### config.mk
export PLATFORM = ihp-sg13g2
export DESIGN_NAME = expr_eval
export DESIGN_NICKNAME = d
export VERILOG_FILES = /design/src/rtl/expr_eval.sv
export SDC_FILE = /design/constraint.sdc
export NUM_CORES = 1
export LEC_CHECK = 0
export BUFFER_PORTS_ARGS = -buffer_cell sg13g2_buf_2
export CAP_MARGIN = 10
export CORE_ASPECT_RATIO = 0.7
export CORE_MARGIN = 17
export CORE_UTILIZATION = 50
export CTS_CLUSTER_DIAMETER = 100
export CTS_CLUSTER_SIZE = 8
export DETAILED_ROUTE_END_ITERATION = 7
export MAX_ROUTING_LAYER = Metal4
export PLACE_DENSITY = 0.68
export SYNTH_ARGS = -nofsm -noshare
export SYNTH_HDL_FRONTEND = slang
export SYNTH_SLANG_ARGS = --single-unit
### constraint.sdc
create_clock -name clk -period 3.3 [get_ports clk]
set_input_delay 0 -clock clk [delete_from_list [all_inputs] [get_ports clk]]
set_output_delay 0 -clock clk [all_outputs]
set_load 0.01 [all_outputs]
### src/rtl/expr_eval.sv
// expr_eval
//    Arithmetic evaluator for the single-digit expression grammar
//    digit ((+|*) digit)*, consuming one ASCII character per clock.
//    Multiplication binds tighter than addition. The value of the longest
//    valid prefix ending on a digit is held in value; ok is high while the
//    characters so far form a complete valid expression.
//
// Parameters
//    WIDTH  width of the sum, product and value registers (minimum 4)
//
// Ports
//    clk    rising-edge clock, in is sampled on every edge
//    clr_n  asynchronous active-low reset
//    in     ASCII character ('0'-'9', '+', '*'; anything else is invalid)
//    ok     high when the stream so far is a complete valid expression
//    value  result of the longest valid prefix ending on a digit
//    ovf    sticky overflow flag
//
// Configuration
//    EXPR_EVAL_OVF_EN  when defined, ovf latches any wrap of a product,
//                      running sum or value sum until clr_n; otherwise ovf
//                      is tied low and arithmetic wraps silently.

module expr_eval #(
   parameter int WIDTH = 16
) (
   input  logic             clk,
   input  logic             clr_n,
   input  logic [7:0]       in,
   output logic             ok,
   output logic [WIDTH-1:0] value,
   output logic             ovf
);

   typedef enum logic [1:0] {
      S_INIT,
      S_NUM,
      S_OP,
      S_ERR
   } state_t;

   state_t           state_q, state_d;
   logic [WIDTH-1:0] sum_q, sum_d;
   logic [WIDTH-1:0] prod_q, prod_d;
   logic [WIDTH-1:0] val_q, val_d;
   logic             mul_q, mul_d;

   logic             is_digit, is_plus, is_star;
   logic [WIDTH-1:0] digit;
   logic [WIDTH-1:0] mul_trunc;
   logic [WIDTH-1:0] new_prod;
   logic             use_mul;
   logic             do_digit;
   logic             do_plus;

   // Character decode. For '0'..'9' the low nibble is already the digit
   // value, so no subtraction is needed.
   assign is_digit  = (in >= 8'h30) && (in <= 8'h39);
   assign is_plus   = (in == 8'h2B);
   assign is_star   = (in == 8'h2A);
   assign digit     = WIDTH'(in[3:0]);
   assign mul_trunc = prod_q * digit;

   // A digit either starts a fresh product term or extends the current one,
   // depending on whether the operator just seen was '*'.
   assign use_mul  = (state_q == S_OP) && mul_q;
   assign new_prod = use_mul ? mul_trunc : digit;

   // Next-state and datapath update. S_ERR, and any transition into it,
   // leaves every register untouched so value keeps the last good result.
   always_comb begin
      state_d  = state_q;
      sum_d    = sum_q;
      prod_d   = prod_q;
      mul_d    = mul_q;
      val_d    = val_q;
      do_digit = 1'b0;
      do_plus  = 1'b0;
      case (state_q)
         S_INIT, S_OP: begin
            if (is_digit) begin
               state_d  = S_NUM;
               do_digit = 1'b1;
               prod_d   = new_prod;
               val_d    = sum_q + new_prod;
            end else begin
               state_d = S_ERR;
            end
         end
         S_NUM: begin
            if (is_plus) begin
               state_d = S_OP;
               do_plus = 1'b1;
               sum_d   = sum_q + prod_q;
               mul_d   = 1'b0;
            end else if (is_star) begin
               state_d = S_OP;
               mul_d   = 1'b1;
            end else begin
               state_d = S_ERR;
            end
         end
         default: begin
            state_d = S_ERR;
         end
      endcase
   end

   // State and datapath registers.
   always_ff @(posedge clk or negedge clr_n) begin
      if (!clr_n) begin
         state_q <= S_INIT;
         sum_q   <= '0;
         prod_q  <= '0;
         val_q   <= '0;
         mul_q   <= 1'b0;
      end else begin
         state_q <= state_d;
         sum_q   <= sum_d;
         prod_q  <= prod_d;
         val_q   <= val_d;
         mul_q   <= mul_d;
      end
   end

   assign ok    = (state_q == S_NUM);
   assign value = val_q;

`ifdef EXPR_EVAL_OVF_EN
   localparam int PW = WIDTH + 4;

   logic [PW-1:0]  prod_wide;
   logic [WIDTH:0] val_wide;
   logic [WIDTH:0] sum_wide;
   logic           ovf_set;
   logic           ovf_q;

   // Widened copies of the three arithmetic paths; any bit above WIDTH
   // means the stored (truncated) result has wrapped.
   assign prod_wide = PW'(prod_q) * PW'(in[3:0]);
   assign val_wide  = {1'b0, sum_q} + {1'b0, new_prod};
   assign sum_wide  = {1'b0, sum_q} + {1'b0, prod_q};

   always_comb begin
      ovf_set = 1'b0;
      if (do_digit && use_mul && (prod_wide[PW-1:WIDTH] != '0)) begin
         ovf_set = 1'b1;
      end
      if (do_digit && val_wide[WIDTH]) begin
         ovf_set = 1'b1;
      end
      if (do_plus && sum_wide[WIDTH]) begin
         ovf_set = 1'b1;
      end
   end

   // Sticky flag, cleared only by reset.
   always_ff @(posedge clk or negedge clr_n) begin
      if (!clr_n) begin
         ovf_q <= 1'b0;
      end else if (ovf_set) begin
         ovf_q <= 1'b1;
      end
   end

   assign ovf = ovf_q;
`else
   assign ovf = 1'b0;
`endif

endmodule

==> metrics.txt, run 1 <==
Seq. cell area=2500 um^2; worst slack, placed=0.141 ns; Critical Path RT=3.35 ns; commonest cells after routing, fill and taps aside=112 x nand2_1, 100 x xnor2_1, 70 x o21ai_1; number of global-route vias before repair=5016; core area=18900 um^2; setup violators final=0; Routed WL=19300 um; TritonCTS clock tree=built; final worst setup slack=0.164 ns; min-delay worst type=in -> reg; FILL cells=1122; total gr overflow=0; final hold viol count=0; max_cap viols=0; clock tree buffer depth=2; Syn Std Cell Area=9830 um^2; setup TNS=0 ns; port bufs=26; n_diodes=0; CTS Buf Count=9; CP max FO=7; Mapped Nets=770; max-slew violations=0; clk slew on worst S/H paths=0.04 ns; post-placement cell area=9750 um^2; first-pass GRT wire length=30300 um; FF-to-FF Start=prod_q[1]; static leakage=583 nW; drt drc=0; Worst EP arrival=3.19 ns; commonest non-fill, non-tap cell in the layout=nand2_1; Worst Setup SP=prod_q[1]; io pins=28; FMAX=319 MHz; HPWL Detailed=15400 um; Global Route Usage Sum=0.114; # Taps=0; Synth cell types=40; full die area=30500 um^2; Setup Skew=0.00767 ns; share of layout cells above drive strength 1=0.0805; Crit Path Class=reg -> reg; Routed Antenna Nets=0; DR vias=5126; Seq/Total Area, Yosys=0.254; initial antenna violation count=0; hold path startpoint=in[4]; Avg Cell Area, Syn=12.9 um^2; Synth Instances=760; slew of the pin with the lowest slew margin=0.402 ns; yosys warns=1; largest net degree at the start of global routing=9; fin cells=807; Multi-input gate area=6510 um^2; nature of the critical path endpoint=flop; VDD IR-drop max=3.41 mV; DR WL/cell=23.9 um; register bit total from synthesis=51; H-tree Lvls=3; Die Width=202 um; outcome=complete, no violations; chip height=151 um; final net count=814; pwr/cell area=120 nW/um^2; DR pass1 iterations=5; crit path time final=3.14 ns; startpoint types=flop; reg2reg setup slack=0.16 ns; GPL Wtd Cong=0.560; Area Growth Syn to Fin=4.04%; drt via density=6.35; worst skew pair latency=0.18 ns; # clock sinks=51; power consumption=1.23 mW; relative slew slack=0.840; pins over their fanout limit=0; 1st-iter DRT viols=298; fin crit share=0.950; clock root cell=buf_8; Final Cell Area=10200 um^2; Initial Util=0.519; dpl cells=772; row count=30
final cells by class:
class	count	area share
inverters	31	0.0167
flip-flops and latches	51	0.245
tie cells	1	0.000710
clock buffers	9	0.0208
clock inverters	5	0.00266
multi-input cells	610	0.636
repair buffers	100	0.0782
metrics by stage:
step	hold slack (ns)	util
after floorplan	0.0970	-
after global placement	0.184	0.515
after detailed placement	0.188	0.515
after CTS	0.0545	0.528
after global routing	0.0654	0.540
final	0.0660	0.540
power breakdown:
part	switching, mW	total, mW	internal [mW]
Clock	0.163	0.369	0.205
Sequential	0.000682	0.818	0.817
Combinational	0.0308	0.0453	0.0144
Total	0.195	1.23	1.04
final timing paths:
kind,cells past startpoint,to
setup reg to reg,20,value[15]
hold / removal,3,state_q[0]
hold reg to reg,2,value[8]
min in group asynchronous,2,prod_q[3]
setup / recovery,20,value[15]
max in group asynchronous,5,value[13]
logic make-up (layout without fill, tap and decap cells):
family | Yosys count | in the layout | synth area share
mux | 16 | 16 | 0.0316
other cells | 1 | 1 | 0.000738
xor+xnor | 126 | 126 | 0.186
buf+inv | 98 | 145 | 0.0890
compound gates | 146 | 146 | 0.153
flops | 51 | 51 | 0.254
simple gates | 322 | 322 | 0.286
flip-flops by register name, indices dropped and copies added (netlist names):
name and cells:
prod_q 16, sum_q 16, value 16, state_q 2, mul_q 1
metal layers:
metal | track usage | routed length, um | share of wire | vias up
Metal1 | - | - | - | 2662
Metal2 | 0.182 | 9260 | 0.48 | 2333
Metal3 | 0.150 | 9460 | 0.49 | 131
Metal4 | 0 | 563 | 0.029 | 0
Metal5 | - | 0 | 0 | -
Yosys cell counts (all sizes together):
cell	instances	area (um^2)
and2	24	218
a21o	11	143
a21oi	36	332
o21ai	70	635
xor2	26	377
nor2b	15	136
nand3	10	90.7
nand2	114	831
nor2	61	450
xnor2	100	1450
tielo	1	7.26
and4	2	29.0
or2	21	191
buf	67	704
nor3	14	142
or3	7	88.9
a22oi	8	86.8
or4	3	43.5
inv	31	171
a221oi	21	305
mux4	1	38.1
nand4	9	98.0
nand2b	13	123
and3	11	140
nor4	12	152
mux2	15	272
nand3b	6	76.2
dfrbpq	51	2500
what timing repair did:
item / in CTS / in global routing
setup buffers: 0 / 20
hold buffers: 1 / 0
endpoints found under the setup margin: 0 / 3
endpoints found under the hold margin: 2 / 0
gates resized for setup: 0 / 11
critical path, cell delays in order, from the launching register on:
cell,delay [ns]
dfrbpq_1,0.27
buf_1,0.13
nand2_1,0.07
xor2_1,0.12
a21oi_2,0.16
and2_1,0.15
a221oi_1,0.08
buf_2,0.11
buf_1,0.07
nor4_2,0.24
nor4_2,0.13
nor3_2,0.15
a21oi_1,0.11
xnor2_1,0.18
and3_1,0.16
nor3_1,0.13
a21o_2,0.15
o21ai_1,0.08
a221oi_1,0.25
mux2_1,0.21
o21ai_1,0.04
(Power assumes the default switching activity.)
==> run 2: changes to the inputs <==
--- a/config.mk
+++ b/config.mk
@@ -6,15 +6,15 @@
 export NUM_CORES = 1
 export LEC_CHECK = 0
 export BUFFER_PORTS_ARGS = -buffer_cell sg13g2_buf_2
-export CAP_MARGIN = 10
+export CAP_MARGIN = 20
 export CORE_ASPECT_RATIO = 0.7
 export CORE_MARGIN = 17
 export CORE_UTILIZATION = 50
-export CTS_CLUSTER_DIAMETER = 100
 export CTS_CLUSTER_SIZE = 8
 export DETAILED_ROUTE_END_ITERATION = 7
 export MAX_ROUTING_LAYER = Metal4
 export PLACE_DENSITY = 0.68
+export REMOVE_ABC_BUFFERS = 1
 export SYNTH_ARGS = -nofsm -noshare
 export SYNTH_HDL_FRONTEND = slang
 export SYNTH_SLANG_ARGS = --single-unit
==> metrics.txt, run 2 (synthesized netlist as in run 1, its figures left out) <==
Metal4 track demand over resource=0.000994 (+0.000994); io pins=28 (unchanged); min-delay worst type=in -> async; share of layout cells above drive strength 1=0.0914 (+0.0108); clk slew on worst S/H paths=0.03 ns (about the same); clock root cell=buf_8; Critical Path RT=3.35 ns (about the same); FMAX=323 MHz (+1.2%); number of global-route vias before repair=4999 (-0.34%); # clock sinks=51 (unchanged); Area Growth Syn to Fin=5.45%; Routed WL=19600 um (+1.5%); Die Width=202 um (unchanged); 1st-iter DRT viols=345 (+16%); pwr/cell area=119 nW/um^2 (-1.1%); DR WL/cell=23.8 um (-0.20%); Setup Skew=0.00523 ns (-0.00245 ns); Util after Layout=0.547 (+0.00728); port bufs=26 (unchanged); crit path time final=3.10 ns (-0.0385 ns); worst skew pair latency=0.18 ns (about the same); max-slew violations=0 (unchanged); DR pass1 iterations=5 (unchanged); HPWL Detailed=15300 um (-1.2%); H-tree Lvls=3 (unchanged); GPL Wtd Cong=0.605 (+8.0%); fin cells=821 (+1.7%); n_diodes=0 (unchanged); final net count=828 (+1.7%); power consumption=1.24 mW (+0.26%); fin crit share=0.939 (-0.0117); commonest cells after routing, fill and taps aside=111 x nand2_1, 100 x xnor2_1, 74 x buf_1; CP max FO=8 (+1); total gr overflow=0 (unchanged); initial antenna violation count=0 (unchanged); # Taps=0 (unchanged); static leakage=571 nW (-2.0%); full die area=30500 um^2 (unchanged); Global Route Usage Sum=0.116 (+0.00215); Metal3 track demand over resource=0.153 (+0.00253); Crit Path Class=reg -> reg; CTS Buf Count=9 (unchanged); startpoint types=flop; max_cap viols=0 (unchanged); relative slew slack=0.836 (-0.00332); WHS=0.0465 ns (-0.0194 ns); largest net degree at the start of global routing=9 (unchanged); nature of the critical path endpoint=flop; drt via density=6.37 (+0.23%); GR Layer Usage Metal2=0.185 (+0.00284); DR vias=5227 (+2.0%); slew of the pin with the lowest slew margin=0.410 ns (+0.00832 ns); setup TNS=0 ns (unchanged); VDD IR-drop max=1.87 mV (-45%); Initial Util=0.519 (unchanged); FILL cells=1135 (+1.2%); Worst EP arrival=3.15 ns (-0.04 ns); row count=30 (unchanged); drt drc=0 (unchanged); core area=18900 um^2 (unchanged); pins over their fanout limit=0 (unchanged); outcome=complete, no violations; final hold viol count=0 (unchanged); dpl cells=773 (+0.13%); GRT Max-Usage Layer=Metal2; first-pass GRT wire length=30800 um (+1.5%); clock tree buffer depth=2 (unchanged); commonest non-fill, non-tap cell in the layout=nand2_1; chip height=151 um (unchanged); setup violators final=0 (unchanged); TritonCTS clock tree=built; Routed Antenna Nets=0 (unchanged)
[run 2: power breakdown]
part / switching (mW) / total, mW / internal [mW]
sequential: 0.000651 / 0.818 / 0.817
combinational: 0.0324 / 0.0461 / 0.0136
clock: 0.166 / 0.372 / 0.205
total: 0.199 / 1.24 / 1.04
[run 2: worst paths after layout]
path | startpoint | endpoint | slack (ns) | depth (start not counted)
worst max register to register | prod_q[1] | value[15] | 0.20 | 19
worst min-delay path | clr_n | value[6] | 0.05 | 1
min in group clk | in[4] | state_q[0] | 0.07 | 3
max in group asynchronous | clr_n | sum_q[14] | 2.48 | 4
worst min register to register | value[2] | value[2] | 0.28 | 2
worst max-delay path | prod_q[1] | value[15] | 0.20 | 19
[run 2: what timing repair did]
item / CTS / global route
endpoints found under the setup margin: 2 / 5
setup buffers: 0 / 34
hold buffers: 0 / 0
pin swaps: 1 / 28
resized for setup: 0 / 21
[run 2: metal layers]
layer | part of all wire | routed length (um)
Metal5 | 0 | 0
Metal4 | 0.034 | 670
Metal3 | 0.50 | 9700
Metal2 | 0.47 | 9210
[run 2: through the flow]
step	area, um^2	setup WS [ns]
after floorplan	9130	0.329
after global placement	9770	0.149
after detailed placement	9770	0.0205
after CTS	10000	0.000199
after global routing	10400	-0.0451
final	10400	0.203
[run 2: cell type report]
type                    instances  area [um^2]  share of cell area
clock buffers                   9          212              0.0205
clock inverters                 5         27.2             0.00263
inverters                      31          171              0.0165
multi-input cells             610         6530               0.630
flip-flops and latches         51         2500               0.241
tie cells                       1         7.26            0.000700
repair buffers                114          920              0.0887
[run 2: worst max-delay path, cell delays in order (launching register included)]
cell	delay (ns)
dfrbpq_2	0.23
buf_8	0.11
nand2_2	0.08
xnor2_1	0.12
xnor2_1	0.16
o21ai_1	0.20
a221oi_1	0.15
or2_2	0.19
a221oi_1	0.29
or3_1	0.19
and3_1	0.16
nand3b_1	0.08
a221oi_1	0.04
buf_2	0.12
nor3_1	0.09
a21o_2	0.14
o21ai_1	0.08
a221oi_1	0.26
mux2_1	0.22
o21ai_1	0.04
